This design was run with modified .lib files in place of the original ASAP7 PDK's. Gate delays, capacitances and power were changed (see the excerpt below), so these are not the results of the original ASAP7. The PDK's .lef, .gds and wire RC files are unchanged.

`src/rtl/sr_pulse_encoder.sv`:
```
`default_nettype none
// ============================================================================
// Module   : sr_pulse_encoder
// Brief    : Sync + debounce a raw level, then emit one S (rise) or R (fall)
//            pulse of PW cycles to drive an SR latch.
// Revision : 1.0 - initial release
// ============================================================================
module sr_pulse_encoder #(
    parameter int DB_CYCLES = 4,
    parameter int PW        = 2
) (
    input  logic CLK,
    input  logic RST,
    input  logic D,
    input  logic EN,
    output logic S,
    output logic R,
    output logic Q_MON,
    output logic BUSY
);

    localparam int c_db_w = $clog2(DB_CYCLES + 1);
    localparam int c_pw_w = $clog2(PW + 1);

    localparam logic [c_db_w-1:0] c_db_last = c_db_w'(DB_CYCLES - 1);
    localparam logic [c_pw_w-1:0] c_pw_load = c_pw_w'(PW - 1);

    localparam logic [1:0] c_st_idle = 2'd0;
    localparam logic [1:0] c_st_setp = 2'd1;
    localparam logic [1:0] c_st_rstp = 2'd2;

    logic              r_sync1;
    logic              r_sync2;
    logic [c_db_w-1:0] r_db_cnt;
    logic              r_q_mon;
    logic              r_qe;
    logic [c_pw_w-1:0] r_pw_cnt;
    logic [1:0]        r_state;
    logic              r_s;
    logic              r_r;
    logic              r_busy;

    logic [1:0]        w_state_nxt;
    logic              w_qe_nxt;
    logic [c_pw_w-1:0] w_pw_cnt_nxt;
    logic              w_s_nxt;
    logic              w_r_nxt;
    logic              w_busy_nxt;

    // Synchroniser and debouncer run independently of EN and of the FSM.
    always_ff @(posedge CLK or posedge RST) begin
        if (RST) begin
            r_sync1  <= 1'b0;
            r_sync2  <= 1'b0;
            r_db_cnt <= '0;
            r_q_mon  <= 1'b0;
        end else begin
            r_sync1 <= D;
            r_sync2 <= r_sync1;
            if (r_sync2 == r_q_mon) begin
                r_db_cnt <= '0;
            end else if (r_db_cnt == c_db_last) begin
                r_q_mon  <= r_sync2;
                r_db_cnt <= '0;
            end else begin
                r_db_cnt <= r_db_cnt + 1'b1;
            end
        end
    end

    // State register; outputs are registered from the next-state decode so
    // they change on the same edge as the state and never glitch.
    always_ff @(posedge CLK or posedge RST) begin
        if (RST) begin
            r_state  <= c_st_idle;
            r_qe     <= 1'b0;
            r_pw_cnt <= '0;
            r_s      <= 1'b0;
            r_r      <= 1'b0;
            r_busy   <= 1'b0;
        end else begin
            r_state  <= w_state_nxt;
            r_qe     <= w_qe_nxt;
            r_pw_cnt <= w_pw_cnt_nxt;
            r_s      <= w_s_nxt;
            r_r      <= w_r_nxt;
            r_busy   <= w_busy_nxt;
        end
    end

    always_comb begin
        w_state_nxt  = r_state;
        w_qe_nxt     = r_qe;
        w_pw_cnt_nxt = r_pw_cnt;
        case (r_state)
            c_st_idle: begin
                if (EN && (r_q_mon != r_qe)) begin
                    w_qe_nxt     = r_q_mon;
                    w_pw_cnt_nxt = c_pw_load;
                    w_state_nxt  = r_q_mon ? c_st_setp : c_st_rstp;
                end
            end
            c_st_setp, c_st_rstp: begin
                if (r_pw_cnt == '0) begin
                    w_state_nxt = c_st_idle;
                end else begin
                    w_pw_cnt_nxt = r_pw_cnt - 1'b1;
                end
            end
            default: begin
                w_state_nxt = c_st_idle;
            end
        endcase
    end

    always_comb begin
        w_s_nxt    = (w_state_nxt == c_st_setp);
        w_r_nxt    = (w_state_nxt == c_st_rstp);
        w_busy_nxt = w_s_nxt | w_r_nxt;
    end

    assign S     = r_s;
    assign R     = r_r;
    assign BUSY  = r_busy;
    assign Q_MON = r_q_mon;

endmodule
`default_nettype wire

```
`config.mk`:
```
export PLATFORM = asap7
export DESIGN_NAME = sr_pulse_encoder
export DESIGN_NICKNAME = d
export VERILOG_FILES = /design/src/rtl/sr_pulse_encoder.sv
export SDC_FILE = /design/constraint.sdc
export NUM_CORES = 1
export LEC_CHECK = 0
export BUFFER_PORTS_ARGS = -buffer_cell BUFx3_ASAP7_75t_R
export CAP_MARGIN = 10
export CORE_MARGIN = 2
export CORE_UTILIZATION = 35
export CORNER = WC
export DETAILED_ROUTE_END_ITERATION = 8
export GPL_TIMING_DRIVEN = 0
export PLACE_DENSITY_LB_ADDON = 0.15
export SYNTH_ARGS = -nofsm -noshare
export SYNTH_HDL_FRONTEND = slang
export SYNTH_SLANG_ARGS = --single-unit
export WC_NLDM_LIB_FILES = /design/modified/asap7sc7p5t_AO_RVT_SS_nldm_211120.lib /design/modified/asap7sc7p5t_INVBUF_RVT_SS_nldm_220122.lib /design/modified/asap7sc7p5t_OA_RVT_SS_nldm_211120.lib /design/modified/asap7sc7p5t_SIMPLE_RVT_SS_nldm_211120.lib /design/modified/asap7sc7p5t_SEQ_RVT_SS_nldm_220123.lib
```
`constraint.sdc`:
```
# times in ps, capacitances in fF
create_clock -name CLK -period 304 [get_ports CLK]
set_input_delay 15.2 -clock CLK [delete_from_list [all_inputs] [get_ports CLK]]
set_output_delay 15.2 -clock CLK [all_outputs]
set_load 5 [all_outputs]
```
`asap7_excerpts/config.mk`:
```
# From asap7/config.mk (excerpt)
# A value set with ?= is a default, which the design's own settings replace.
export DONT_USE_CELLS          = *x1p*_ASAP7* *xp*_ASAP7*
export DONT_USE_CELLS          += SDF* ICG*
export MIN_ROUTING_LAYER       ?= M2
export MIN_CLK_ROUTING_LAYER   ?= M4
export MAX_ROUTING_LAYER       ?= M7
```
`asap7_excerpts/tech.lef`:
```
# From asap7/lef/asap7_tech_1x_201209.lef (excerpt)
LAYER M1
  TYPE ROUTING ;
  DIRECTION VERTICAL ;
  PITCH 0.036 ;
  WIDTH 0.018 ;
END M1
LAYER M2
  TYPE ROUTING ;
  DIRECTION HORIZONTAL ;
  WIDTH 0.018 ;
  PITCH 0.045 0.036 ;
END M2
LAYER M3
  TYPE ROUTING ;
  DIRECTION VERTICAL ;
  PITCH 0.036 ;
  WIDTH 0.018 ;
END M3
LAYER M4
  TYPE ROUTING ;
  DIRECTION HORIZONTAL ;
  PITCH 0.048 ;
  WIDTH 0.024 ;
END M4
LAYER M5
  TYPE ROUTING ;
  DIRECTION VERTICAL ;
  PITCH 0.048 ;
  WIDTH 0.024 ;
END M5
LAYER M6
  TYPE ROUTING ;
  DIRECTION HORIZONTAL ;
  PITCH 0.064 ;
  WIDTH 0.032 ;
END M6
LAYER M7
  TYPE ROUTING ;
  DIRECTION VERTICAL ;
  PITCH 0.064 ;
  WIDTH 0.032 ;
  TYPE ROUTING ;
  DIRECTION VERTICAL ;
END M7
# From asap7/lef/asap7sc7p5t_28_R_1x_220121a.lef (excerpt)
SITE asap7sc7p5t
  CLASS CORE ;
  SIZE 0.054 BY 0.270 ;
END asap7sc7p5t
```
`asap7_excerpts/setRC.tcl`:
```
# From asap7/setRC.tcl (excerpt)
# kohm/um and fF/um, for estimates until the routed wires are extracted.
set_layer_rc -layer M2 -resistance 4.62311E-02 -capacitance 1.84542E-01
set_layer_rc -layer M3 -resistance 3.63251E-02 -capacitance 1.53955E-01
set_layer_rc -layer M4 -resistance 2.03083E-02 -capacitance 1.89434E-01
set_layer_rc -layer M5 -resistance 1.93005E-02 -capacitance 1.71593E-01
set_layer_rc -layer M6 -resistance 1.18619E-02 -capacitance 1.76146E-01
set_layer_rc -layer M7 -resistance 1.25311E-02 -capacitance 1.47030E-01
set_wire_rc -signal -resistance 3.23151E-02 -capacitance 1.73323E-01
set_wire_rc -clock -resistance 5.13971E-02 -capacitance 1.44549E-01
```
`asap7_excerpts/modified/cells.lib`:
```
/* Modified .lib (not the original ASAP7 values) */
/* An excerpt, not the whole library; the values are the modified ones that the flow read. It holds,
   for a selection of cell families, the type with the most total area after synthesis of run 1.
   Some cells of the worst setup path after layout of run 1 are included. Delay tables are given for
   some arcs of that path, cut to the rows and columns near its slews and loads. Where several
   tables fit an arc's edges, the slowest sets its delay; tables that set no delay on this path are
   left out. Further tables are examples, with their first few index points only. Units and nominal
   conditions, the same in each file, are given once. Everything else is left out. */
/* /design/modified/asap7sc7p5t_AO_RVT_SS_nldm_211120.lib (modified) */
library (asap7sc7p5t_AO_RVT_SS_nldm_211120) {
  delay_model : table_lookup;
  capacitive_load_unit (1,ff);
  leakage_power_unit : "1pW";
  time_unit : "1ps";
  voltage_unit : "1V";
  nom_voltage : 0.63;
  lu_table_template (delay_template_7x7_x1) {
    variable_1 : input_net_transition;
    variable_2 : total_output_net_capacitance;
  }
  cell (AOI211x1_ASAP7_75t_R) {
    area : 0.17496;
    pin (Y) {
      direction : output;
      function : "(!A1 * !B * !C) + (!A2 * !B * !C)";
      timing () {
        related_pin : "B";
        timing_sense : negative_unate;
        timing_type : combinational;
        when : "(!A1 * A2 * !C)";
        cell_rise (delay_template_7x7_x1) {
          index_1 ("10, 20, 40");
          index_2 ("0.72, 1.44");
          values ( \
            "12.5115, 16.7418", \
            "13.9007, 18.1694", \
            "16.3309, 20.9209" \
          );
        }
      }
    }
    pin (A1) {
      direction : input;
      capacitance : 0.661836;
    }
    pin (A2) {
      direction : input;
      capacitance : 0.73329;
    }
    pin (B) {
      direction : input;
      capacitance : 0.713501;
    }
    pin (C) {
      direction : input;
      capacitance : 0.786836;
    }
  }
  cell (AOI21x1_ASAP7_75t_R) {
    area : 0.11664;
    leakage_power () {
      value : 2025.82;
    }
    pin (Y) {
      direction : output;
      function : "(!A1 * !B) + (!A2 * !B)";
    }
    pin (A1) {
      direction : input;
      capacitance : 0.895621;
    }
    pin (A2) {
      direction : input;
      capacitance : 0.770256;
    }
    pin (B) {
      direction : input;
      capacitance : 0.927724;
    }
  }
}
/* /design/modified/asap7sc7p5t_INVBUF_RVT_SS_nldm_220122.lib (modified) */
library (asap7sc7p5t_INVBUF_RVT_SS_nldm_211120) {
  lu_table_template (delay_template_7x7_x1) {
    variable_1 : input_net_transition;
    variable_2 : total_output_net_capacitance;
  }
  cell (INVx1_ASAP7_75t_R) {
    area : 0.04374;
    leakage_power () {
      value : 1110.24;
    }
    pin (Y) {
      direction : output;
      function : "!A";
      timing () {
        related_pin : "A";
        timing_sense : negative_unate;
        timing_type : combinational;
        cell_rise (delay_template_7x7_x1) {
          index_1 ("5, 10");
          index_2 ("0.72, 1.44, 2.88");
          values ( \
            "10.6316, 15.6469, 25.5502", \
            "12.5249, 17.5749, 27.4895" \
          );
        }
      }
    }
    pin (A) {
      direction : input;
      capacitance : 0.682944;
    }
  }
}
/* /design/modified/asap7sc7p5t_OA_RVT_SS_nldm_211120.lib (modified) */
library (asap7sc7p5t_OA_RVT_SS_nldm_211120) {
  lu_table_template (delay_template_7x7_x1) {
    variable_1 : input_net_transition;
    variable_2 : total_output_net_capacitance;
  }
  cell (OA21x2_ASAP7_75t_R) {
    area : 0.10206;
    leakage_power () {
      value : 5066.23;
    }
    pin (Y) {
      direction : output;
      function : "(A1 * B) + (A2 * B)";
      timing () {
        related_pin : "A1";
        timing_sense : positive_unate;
        timing_type : combinational;
        cell_rise (delay_template_7x7_x1) {
          index_1 ("5, 10, 20");
          index_2 ("1.44, 2.88");
          values ( \
            "30.4993, 36.3595", \
            "32.0457, 37.914", \
            "35.5325, 41.3728" \
          );
        }
      }
    }
    pin (A1) {
      direction : input;
      capacitance : 0.543785;
    }
    pin (A2) {
      direction : input;
      capacitance : 0.575499;
    }
    pin (B) {
      direction : input;
      capacitance : 0.563504;
    }
  }
}
/* /design/modified/asap7sc7p5t_SIMPLE_RVT_SS_nldm_211120.lib (modified) */
library (asap7sc7p5t_SIMPLE_RVT_SS_nldm_211120) {
  lu_table_template (delay_template_7x7_x1) {
    variable_1 : input_net_transition;
    variable_2 : total_output_net_capacitance;
  }
  power_lut_template (power_template_7x7_x1) {
    variable_1 : input_transition_time;
    variable_2 : total_output_net_capacitance;
  }
  cell (AND2x2_ASAP7_75t_R) {
    area : 0.08748;
    leakage_power () {
      value : 3500.61;
    }
    pin (Y) {
      direction : output;
      function : "(A * B)";
      timing () {
        related_pin : "B";
        timing_sense : positive_unate;
        timing_type : combinational;
        cell_fall (delay_template_7x7_x1) {
          index_1 ("20, 40, 80");
          index_2 ("1.44, 2.88, 5.76");
          values ( \
            "33.3715, 38.0253, 45.9238", \
            "40.5007, 45.0693, 52.8782", \
            "51.5307, 56.5188, 64.6465" \
          );
        }
      }
      internal_power () {
        related_pin : "B";
        rise_power (power_template_7x7_x1) {
          index_1 ("5, 10");
          index_2 ("1.44, 2.88");
          values ( \
            "0.122186, 0.12751", \
            "0.120692, 0.125663" \
          );
        }
      }
    }
    pin (A) {
      direction : input;
      capacitance : 0.492246;
    }
    pin (B) {
      direction : input;
      capacitance : 0.539427;
    }
  }
  cell (NAND2x1_ASAP7_75t_R) {
    area : 0.08748;
    leakage_power () {
      value : 1132.09;
    }
    pin (Y) {
      direction : output;
      function : "(!A) + (!B)";
      timing () {
        related_pin : "A";
        timing_sense : negative_unate;
        timing_type : combinational;
        cell_rise (delay_template_7x7_x1) {
          index_1 ("5, 10");
          index_2 ("0.72, 1.44, 2.88");
          values ( \
            "11.0202, 14.5146, 21.3561", \
            "12.2307, 15.7551, 22.625" \
          );
        }
      }
    }
    pin (A) {
      direction : input;
      capacitance : 0.786164;
    }
    pin (B) {
      direction : input;
      capacitance : 0.785777;
    }
  }
  cell (NOR2x1_ASAP7_75t_R) {
    area : 0.08748;
    leakage_power () {
      value : 1420.16;
    }
    pin (Y) {
      direction : output;
      function : "(!A * !B)";
      timing () {
        related_pin : "A";
        timing_sense : negative_unate;
        timing_type : combinational;
        cell_rise (delay_template_7x7_x1) {
          index_1 ("5, 10");
          index_2 ("0.72, 1.44, 2.88");
          values ( \
            "15.3392, 20.4543, 30.5729", \
            "17.1345, 22.2875, 32.4477" \
          );
        }
      }
    }
    pin (A) {
      direction : input;
      capacitance : 0.911999;
    }
    pin (B) {
      direction : input;
      capacitance : 0.926984;
    }
  }
  cell (TIEHIx1_ASAP7_75t_R) {
    area : 0.04374;
    leakage_power () {
      value : 1.04952;
    }
    pin (H) {
      direction : output;
      function : "1";
    }
  }
  cell (XOR2x1_ASAP7_75t_R) {
    area : 0.17496;
    leakage_power () {
      value : 4978.18;
    }
    pin (Y) {
      direction : output;
      function : "(A * !B) + (!A * B)";
      timing () {
        related_pin : "B";
        timing_sense : positive_unate;
        timing_type : combinational;
        when : "!A";
        cell_fall (delay_template_7x7_x1) {
          index_1 ("40, 80, 160");
          index_2 ("0.72, 1.44");
          values ( \
            "43.7246, 46.6371", \
            "53.673, 56.8803", \
            "67.7905, 71.1763" \
          );
        }
      }
      internal_power () {
        related_pin : "B";
        when : "!A";
        rise_power (power_template_7x7_x1) {
          index_1 ("5, 10, 20");
          index_2 ("0.72, 1.44, 2.88");
          values ( \
            "0.126708, 0.126922, 0.123751", \
            "0.123627, 0.123922, 0.121616", \
            "0.115576, 0.115757, 0.11522" \
          );
        }
      }
    }
    pin (A) {
      direction : input;
      capacitance : 1.32313;
    }
    pin (B) {
      direction : input;
      capacitance : 1.33035;
    }
  }
}
/* /design/modified/asap7sc7p5t_SEQ_RVT_SS_nldm_220123.lib (modified) */
library (asap7sc7p5t_SEQ_RVT_SS_nldm_220123) {
  lu_table_template (delay_template_7x7) {
    variable_1 : input_net_transition;
    variable_2 : total_output_net_capacitance;
  }
  power_lut_template (passive_power_template_7x1) {
    variable_1 : input_transition_time;
  }
  cell (DFFASRHQNx1_ASAP7_75t_R) {
    area : 0.37908;
    leakage_power () {
      value : 7848.6;
    }
    pin (QN) {
      direction : output;
      function : "IQN";
      timing () {
        related_pin : "CLK";
        timing_sense : non_unate;
        timing_type : rising_edge;
        cell_fall (delay_template_7x7) {
          index_1 ("20, 40");
          index_2 ("2.88, 5.76, 11.52, 23.04");
          values ( \
            "88.6407, 105.282, 131.755, 178.862", \
            "94.2411, 110.871, 137.372, 184.464" \
          );
        }
      }
    }
    pin (CLK) {
      direction : input;
      capacitance : 0.451341;
      internal_power () {
        when : "(!D * !RESETN * !SETN * !QN)";
        rise_power (passive_power_template_7x1) {
          index_1 ("5, 10");
          values ( \
            "0.195287, 0.19384" \
          );
        }
      }
    }
    pin (D) {
      direction : input;
      capacitance : 0.548923;
    }
    pin (RESETN) {
      direction : input;
      capacitance : 0.732186;
    }
    pin (SETN) {
      direction : input;
      capacitance : 1.06747;
    }
    ff (IQN,IQNN) {
      clear : "!SETN";
      clocked_on : "CLK";
      next_state : "!D";
      preset : "!RESETN";
    }
  }
}
```
# results with the modified .lib
* Yosys cells after proc, flatten, opt, wreduce, memory -nomap -nowiden
Cells that the tools add are included.
Storage, ports and cells: output and inout bits 4, bits of input ports 4, logic and storage cells 40, register bits after elaboration 14
Operators by class: reduce and logical (&&, ||, !) cells 8, muxes and demuxes 9, add/subtract/negate cells 2, equal/unequal tests 9, bitwise gates (word level) 2
Operators by type and width (count):
- 2-to-1 mux 2 bit | 5
- case mux 2 bit (2 select lines) | 2
- 2-to-1 mux 3 bit | 2
- equality test 2 x 1 -> 1 bit (second input constant) | 2
- equality test 2 bit (second input constant) | 2
- zero test 2 bit | 2
- != test 2 bit (second input constant) | 2
- AND reduction 2 bit | 2
- adder 3 x 1 -> 3 bit (second input constant) | 1
- equality test 3 x 2 -> 1 bit (second input constant) | 1
- AND reduction 3 bit | 1
- nonzero test 2 bit | 1
- OR reduction 2 bit | 1
- subtractor 2 x 1 -> 2 bit (second input constant) | 1
- equality test 1 bit | 1
- logical AND 1 bit | 1
- != test 1 bit | 1
- NOT 1 bit | 1
- bitwise OR 1 bit | 1

* Longest topological paths before layout
Gate-level depths: netlist of run 1.
depth in word-level cells 6, gate-level depth with buffers 3, depth with buffers taken out 3

* Worst setup path after synthesis of run 1
No wires, ideal clock.
kind register to register, start register r_q_mon, in the netlist Q_MON, end register r_state[0], buffers on the path 0, path slack 52.3 ps, clock period less this slack 251.7 ps, arrival 223.9 ps, required time 276.2 ps, library setup time 27.8 ps, cell stages (with the launch flop) 4, cells stage by stage DFFASRHQNx1 INVx4 AND4x1 OA21x2
Between the ends: word-level cells in the longest chain between the ends 4, elaborated cells between the ends (all ways) 5, those cells by class eq/ne (1); mux (3); reduce/logical (1)
RTL lines:
- from (decl) | line 35 | logic r_q_mon;
- from (signal assigned) | line 63 | r_q_mon <= r_sync2;
- != test 1 bit | line 97 | if (EN && (r_q_mon != r_qe)) begin
- logical AND 1 bit | line 97
- 2-to-1 mux 2 bit * | line 97
- case mux 2 bit (2 select lines) * | line 95 | case (r_state)
- to (signal assigned) | line 75 | r_state <= c_st_idle;
- to (signal assigned) | line 82 | r_state <= w_state_nxt;
- to (decl) | line 38 | logic [1:0] r_state;
Mark *: on every way between the ends. The rest lies on a longest branch, timed or not. A chain may end at the register's enable or synchronous reset.

* Final worst setup path of run 1
start register r_q_mon, in the netlist Q_MON, end register r_pw_cnt[1]
Between the ends: word-level cells in the longest chain between the ends 4
RTL lines:
- != test 1 bit | line 97
- logical AND 1 bit | line 97
- != test 2 bit (no line)
- AND reduction 3 bit (no line)
- to (signal assigned) | line 84 | r_pw_cnt <= w_pw_cnt_nxt;
- to (decl) | line 37 | logic [c_pw_w-1:0] r_pw_cnt;
No other way between the ends.

* The excerpt's cells in the synthesized netlist of run 1
Cells by type:
- DFFASRHQNx1 | count 12, total area 4.549 um^2
- AND2x2 | count 5, total area 0.437 um^2
- XOR2x1 | count 2, total area 0.350 um^2
- INVx1 | count 7, total area 0.306 um^2
- OA21x2 | count 3, total area 0.306 um^2
- NAND2x1 | count 3, total area 0.262 um^2
- AOI21x1 | count 2, total area 0.233 um^2
- AOI211x1 | count 1, total area 0.175 um^2
- NOR2x1 | count 1, total area 0.087 um^2
- TIEHIx1 | count 1, total area 0.044 um^2
- types not in the excerpt (9) | count 12, total area 1.341 um^2
- total | count 49, total area 8.092 um^2

* Slew, load and delay along the final worst setup path of run 1
With extracted wires. A load is pins plus wire; the timer also models wire resistance, so a delay can differ from the table's value at that load.
Launch: kind register to register, clock arrival at the launching flip-flop 57.4 ps
Arc by arc:
- DFFASRHQNx1 | timing arc CLK->QN, edges rise->fall, wire delay to the input 0.0 ps, input slew 33.4 ps, load 8.13 fF, cell delay 119.0 ps, arrival at the output 176.4 ps
- XOR2x1 | timing arc B->Y, edges fall->fall, wire delay to the input 1.6 ps, input slew 92.9 ps, load 1.34 fF, cell delay 58.7 ps, arrival at the output 236.7 ps
- AND2x2 | timing arc B->Y, edges fall->fall, wire delay to the input 0.1 ps, input slew 41.2 ps, load 1.35 fF, cell delay 40.5 ps, arrival at the output 277.3 ps
- AOI211x1 | timing arc B->Y, edges fall->rise, wire delay to the input 0.1 ps, input slew 14.9 ps, load 0.58 fF, cell delay 12.4 ps, arrival at the output 289.8 ps
End of the path: arrival 289.8 ps, required time 339.2 ps, path slack 49.4 ps

# results with the modified .lib
==> metrics.yaml, run 1 <==
yosys:
  syn_area_um2: 8.09
  ys_top_cells_by_area: "DFFASRHQNx1 56%, AND2x2 5.4%, XOR2x1 4.3%, XOR2x2 4.0%, INVx1 3.8%"
  async_flop_share_pct: 100
  ys_ff_latch: 12
  ys_warn_count: 1
  synth_area_leader_cell: "DFFASRHQNx1"
  synth_top_area_share_pct: 56.2
  synth-main-ff-cell: "DFFASRHQNx1"
  ys_seq_area_share_pct: 56.2
  synth_area_per_cell_um2: 0.165
  ys_types: 19
  netlist_instances: 49
clocking:
  cts_made_buffers: 3
  cts_setup_buffers: 0
  cts.sinks: 12
  clkLatencyLatePin_ps: 58
  htreeDepth: 1
  cts_tree: "built"
  ctsResizeCount: 0
  root_buffer: "BUFx2"
  cts.path.max_buffers: 2
  clkTransAtPathRegs_ps: 34
floorplanning:
  coreArea_um2: 21.8
  dieWidth_um: 8.81
  initial_core_util_pct: 37.1
  num_rows: 17
  die_h_um: 8.81
  dieArea_um2: 77.6
  ios: 8
cells_and_area:
  final_area_um2: 10.7
  drive_gt1_share_pct: 39.7
  stdcell_count: 107
  seq_area_um2: 4.55
  areaGrowthSynthToFinish_pct: 32.4
  final_cell_mix: "12 x DFFASRHQNx1, 12 x TIEHIx1, 7 x INVx1, 7 x BUFx3"
  fin_nets: 78
  antenna_cells: 0
  fillers: 116
  multiInputGateArea_um2: 2.99
hold_path:
  min_path_type: "in -> async"
power_and_ir_drop:
  powerDensity_nw_per_um2: 14500
  leakage_nw: 151
  fin_total_pwr_mw: 0.156
  irDropWorstVdd_v: 0.00526
placement:
  dp.cells: 101
  numPortBuffers: 7
  dp_hpwl_um: 90.3
  dpl-instance-area_um2: 10.2
  gp_congestion: 0.513
grt:
  grt_usage_pct: 2.01
  grt_max_degree: 13
  first_global_vias: 454
  grt_pass1_wl_um: 194
  grt_overflow: 0
critical_path:
  crit_family: "flip-flops"
  cp_slowest_cell: "DFFASRHQNx1"
  path_cells: "XOR2x1, AND2x2, AOI211x1"
  crit_path_start_kind: "flop"
  worst-path-buf-inv: 0
  worstSetupPathType: "reg -> reg"
  crit_required_ps: 339
  arrival_ps: 290
  worstSetupStartpoint: "Q_MON"
  crit_fanout: 6
  cpPeakStageDelay_ps: 119
  endpoint_kind: "flop"
  reg2reg_from: "Q_MON"
timing:
  max_clock_freq_mhz: 3930
  setup_violations: 0
  drv_slew: 0
  tightest_slew_ps: 169
  timing.setup.tns_ps: 0
  period_share_pct: 83.8
  rsz0062_at_grt: "no"
  period_needed_ps: 255
  fin_skew_ps: 4.24
  finalHoldViolations: 0
  relSlewSlack_pct: 47.1
detailed_routing:
  ant_nets: 0
  vias: 472
  routedWlPerCell_um: 1.06
  dr.pass1.iters: 2
  drc: 0
  via_per_inst: 4.41
  wirelength_um: 113
  initialDrtViolationCount: 12
run:
  drv_cap: 0
run_status:
  status: "completed"
final cells by class:
class | instances | share of cell area, %
inverters | 10 | 4.76
well taps | 34 | 9.25
tie cells | 12 | 4.90
repair buffers | 9 | 7.07
clock buffers | 4 | 3.67
flip-flops and latches | 12 | 42.4
multi-input cells | 26 | 27.9
Yosys cell counts, drive strengths merged, types with 2 or more instances:
master,instances
AND4,2
DFFASRHQN,12
INV,10
NAND2,3
AND3,2
AOI21,2
OA21,3
AND2,5
XOR2,4
cell families after synthesis:
kind of cell / share of synthesized area (%)
buf+inv: 6.31
other cells: 0.541
simple gates: 14.6
xor+xnor: 8.29
flops: 56.2
compound gates: 14.1
metal layers:
layer  track usage [%]  routed length (um)  vias to the layer above
M2                4.20                  48                      264
M7                   0                   0                        -
M5                1.06                   4                        0
M1                   -                   -                      186
M3                2.89                  43                       16
M6                   0                   0                        0
M4                1.99                  16                        6
report_power, final:
part	leakage, nW	switching, mW	internal (mW)	total [mW]
clock	8.52	0.0122	0.0150	0.0273
sequential	53.1	0.0162	0.0445	0.0608
combinational	89.8	0.0351	0.0324	0.0675
stage by stage:
stage	setup WS [ps]	hold slack (ps)	utilization (%)
after global routing	39.0	2.04	49.1
after global placement	50.5	22.2	46.7
final	49.4	1.44	49.1
after detailed placement	50.3	22.2	46.7
after floorplan	52.3	-0.0738	-
after CTS	46.5	3.19	49.1
sequential cells by signal, indices dropped and copies added, names as in the netlist:
| name | cells |
|---|---|
| r_db_cnt | 3 |
| r_pw_cnt | 2 |
| BUSY | 1 |
| Q_MON | 1 |
| R | 1 |
| r_qe | 1 |
| r_state | 1 |
| r_sync1 | 1 |
| r_sync2 | 1 |
worst register-to-register path: stages (launching register included):
cell and delay (ps):
DFFASRHQNx1 119, XOR2x1 60, AND2x2 41, AOI211x1 13
timing repair:
item / in CTS / in global routing
endpoints found under the setup margin: 0 / 0
endpoints found under the hold margin: 1 / 0
hold buffers: 2 / 0
path summary, 6_finish.rpt:
kind,endpoint,slack [ps],cells after the start
setup / recovery,r_pw_cnt[1],49,3
hold / removal,BUSY,1,2
setup reg to reg,r_pw_cnt[1],49,3
hold reg to reg,r_sync2,59,1
max in group asynchronous,r_qe,269,2
min in group CLK,r_sync1,6,3
Power figures use the tool's default switching activity.
==> run 2: changes to the inputs <==
- clock period: 304 -> 220 ps (I/O delays scaled with it)
# results with the modified .lib
==> metrics.yaml, run 2 (synthesis results as in run 1) <==
run_status:
  status: "finished with violations"
  violations: "negative setup slack"
critical_path:
  cpPeakStageDelay_ps: 97  # -22 ps
  worstSetupPathType: "reg -> reg"
  crit_path_start_kind: "flop"
  arrival_ps: 273  # -17 ps
  endpoint_kind: "flop"
  path_cells: "AND3x2, AND2x2, AO21x2"
  ff2ff_path_depth: 3  # unchanged
  cp_slowest_cell: "DFFASRHQNx1"
  crit_cells: 3  # unchanged
  worstSetupStartpoint: "R"
  crit_family: "simple AND/OR/NAND/NOR gates"
  reg2reg_from: "R"
  crit_fanout: 5  # -1
  crit_required_ps: 259  # -80 ps
  worst-path-buf-inv: 0  # unchanged
  r2r_slack_ps: -14  # -63 ps
floorplanning:
  ios: 8  # unchanged
  die_h_um: 8.81  # unchanged
  coreArea_um2: 21.8  # unchanged
  dieWidth_um: 8.81  # unchanged
  num_rows: 17  # unchanged
  initial_core_util_pct: 37.1  # unchanged
  dieArea_um2: 77.6  # unchanged
cells_and_area:
  postLayoutCoreUtil_pct: 52.4  # +3.3 points
  largest_reg_flops: 3  # unchanged
  fin_nets: 84  # +7.7%
  areaGrowthSynthToFinish_pct: 41.3
  stdcell_count: 113  # +5.6%
  reg.largest.list: "r_db_cnt: 3 flops, r_pw_cnt: 2 flops"
  final_cell_mix: "12 x DFFASRHQNx1, 12 x TIEHIx1, 9 x BUFx2, 7 x INVx1"
  drive_gt1_share_pct: 45.6  # +5.8 points
  antenna_cells: 0  # unchanged
  regMostFlops: "r_db_cnt"
timing:
  rsz0062_at_grt: "yes"
  period_needed_ps: 234  # -20.8 ps
  drv_slew: 0  # unchanged
  period_share_pct: 106  # +23 points
  fin_skew_ps: 4.13  # -0.106 ps
  relSlewSlack_pct: 47.1  # -0.053 points
  max_clock_freq_mhz: 4280  # +8.9%
  setup_violations: 9  # +9
  tightest_slew_ps: 169  # +0.169 ps
  finalHoldViolations: 0  # unchanged
  setup_ws_ps: -13.8  # -63.2 ps
grt:
  grt_max_degree: 13  # unchanged
  grt_pass1_wl_um: 202  # +4.1%
  first_global_vias: 465  # +2.4%
  grt_overflow: 0  # unchanged
  grt_usage_pct: 2.06  # +0.045 points
placement:
  numPortBuffers: 7  # unchanged
  dp_hpwl_um: 93.2  # +3.2%
  dp.cells: 101  # unchanged
  gp_congestion: 0.504  # -1.7%
detailed_routing:
  vias: 498  # +5.5%
  drc: 0  # unchanged
  wirelength_um: 117  # +3.5%
  via_per_inst: 4.41  # about the same
  routedWlPerCell_um: 1.04  # -2.0%
  initialDrtViolationCount: 5  # -7
  dr.pass1.iters: 2  # unchanged
  ant_nets: 0  # unchanged
clocking:
  clkLatencyLatePin_ps: 58  # about the same
  cts.sinks: 12  # unchanged
  htreeDepth: 1  # unchanged
  cts_made_buffers: 3  # unchanged
  root_buffer: "BUFx2"
  cts_tree: "built"
  cts.path.max_buffers: 2  # unchanged
  clkTransAtPathRegs_ps: 35  # about the same
hold_path:
  min-delay-start: "EN"
  min_path_type: "in -> reg"
  whs_path_depth: 4
power_and_ir_drop:
  powerDensity_nw_per_um2: 20700  # +43%
  irDropWorstVdd_v: 0.00607  # +15%
  leakage_nw: 173  # +14%
run:
  drv_cap: 0  # unchanged
-- run 2: cell types whose count changed in the layout (fill, tap and decap cells not counted) --
cell,before,now
BUFx3,7,5
AND3x1,2,1
BUFx6f,0,4
BUFx2,5,9
AND3x2,0,1
-- run 2: path summary, 6_finish.rpt --
kind	end
worst max-delay path	BUSY
worst min-delay path	r_pw_cnt[0]
worst max register to register	BUSY
worst min register to register	r_sync2
max in group asynchronous	r_db_cnt[2]
min in group asynchronous	r_pw_cnt[1]
-- run 2: routing by layer --
| layer | up-vias | wire, um | global-route usage [%] |
|---|---|---|---|
| M7 | - | 0 | 0 |
| M2 | 280 | 49 | 4.06 |
| M6 | 0 | 0 | 0 |
| M3 | 15 | 49 | 3.48 |
| M1 | 198 | - | - |
| M4 | 5 | 16 | 2.05 |
| M5 | 0 | 2 | 0.637 |
-- run 2: cell type report --
type / instances / area (um2)
timing repair buffer: 15 / 1.46
inverter: 10 / 0.510
clock buffer: 4 / 0.394
multi-input combinational: 26 / 3.00
fill: 123 / 10.4
sequential: 12 / 4.55
tie: 12 / 0.525
tap: 34 / 0.991
-- run 2: metrics by stage --
| step | setup WS, ps | cell area [um2] | total power, mW | hold slack, ps | TNS [ps] |
|---|---|---|---|---|---|
| 2_1_floorplan | -31.6 | 8.57 | 0.159 | -4.27 | -92.1 |
| 3_3_place_gp | -32.9 | 10.2 | 0.179 | 18.0 | -146 |
| 3_5_place_dp | -33.7 | 10.2 | 0.179 | 18.0 | -151 |
| 4_1_cts | -11.5 | 11.3 | 0.232 | 0.430 | -73.9 |
| 5_1_grt | -20.6 | 11.4 | 0.246 | 1.57 | -146 |
| 6_report | -13.8 | 11.4 | 0.237 | 1.70 | -81.3 |
-- run 2: worst reg2reg max path, stage delays in order (launching register included) --
cell and delay [ps]:
DFFASRHQNx1 97, AND3x2 65, AND2x2 38, AO21x2 15
-- run 2: where the power goes --
| group | internal, mW | switching [mW] |
|---|---|---|
| logic | 0.0609 | 0.0599 |
| clock network | 0.0207 | 0.0173 |
| registers | 0.0614 | 0.0162 |
-- run 2: what timing repair did --
item / in CTS / in global routing
hold buffers: 3 / 1
setup endpoints to repair: 12 / 10
setup buffers: 3 / 1
resized for setup: 5 / 1
endpoints found under the hold margin: 13 / 1
pin swaps: 3 / 2
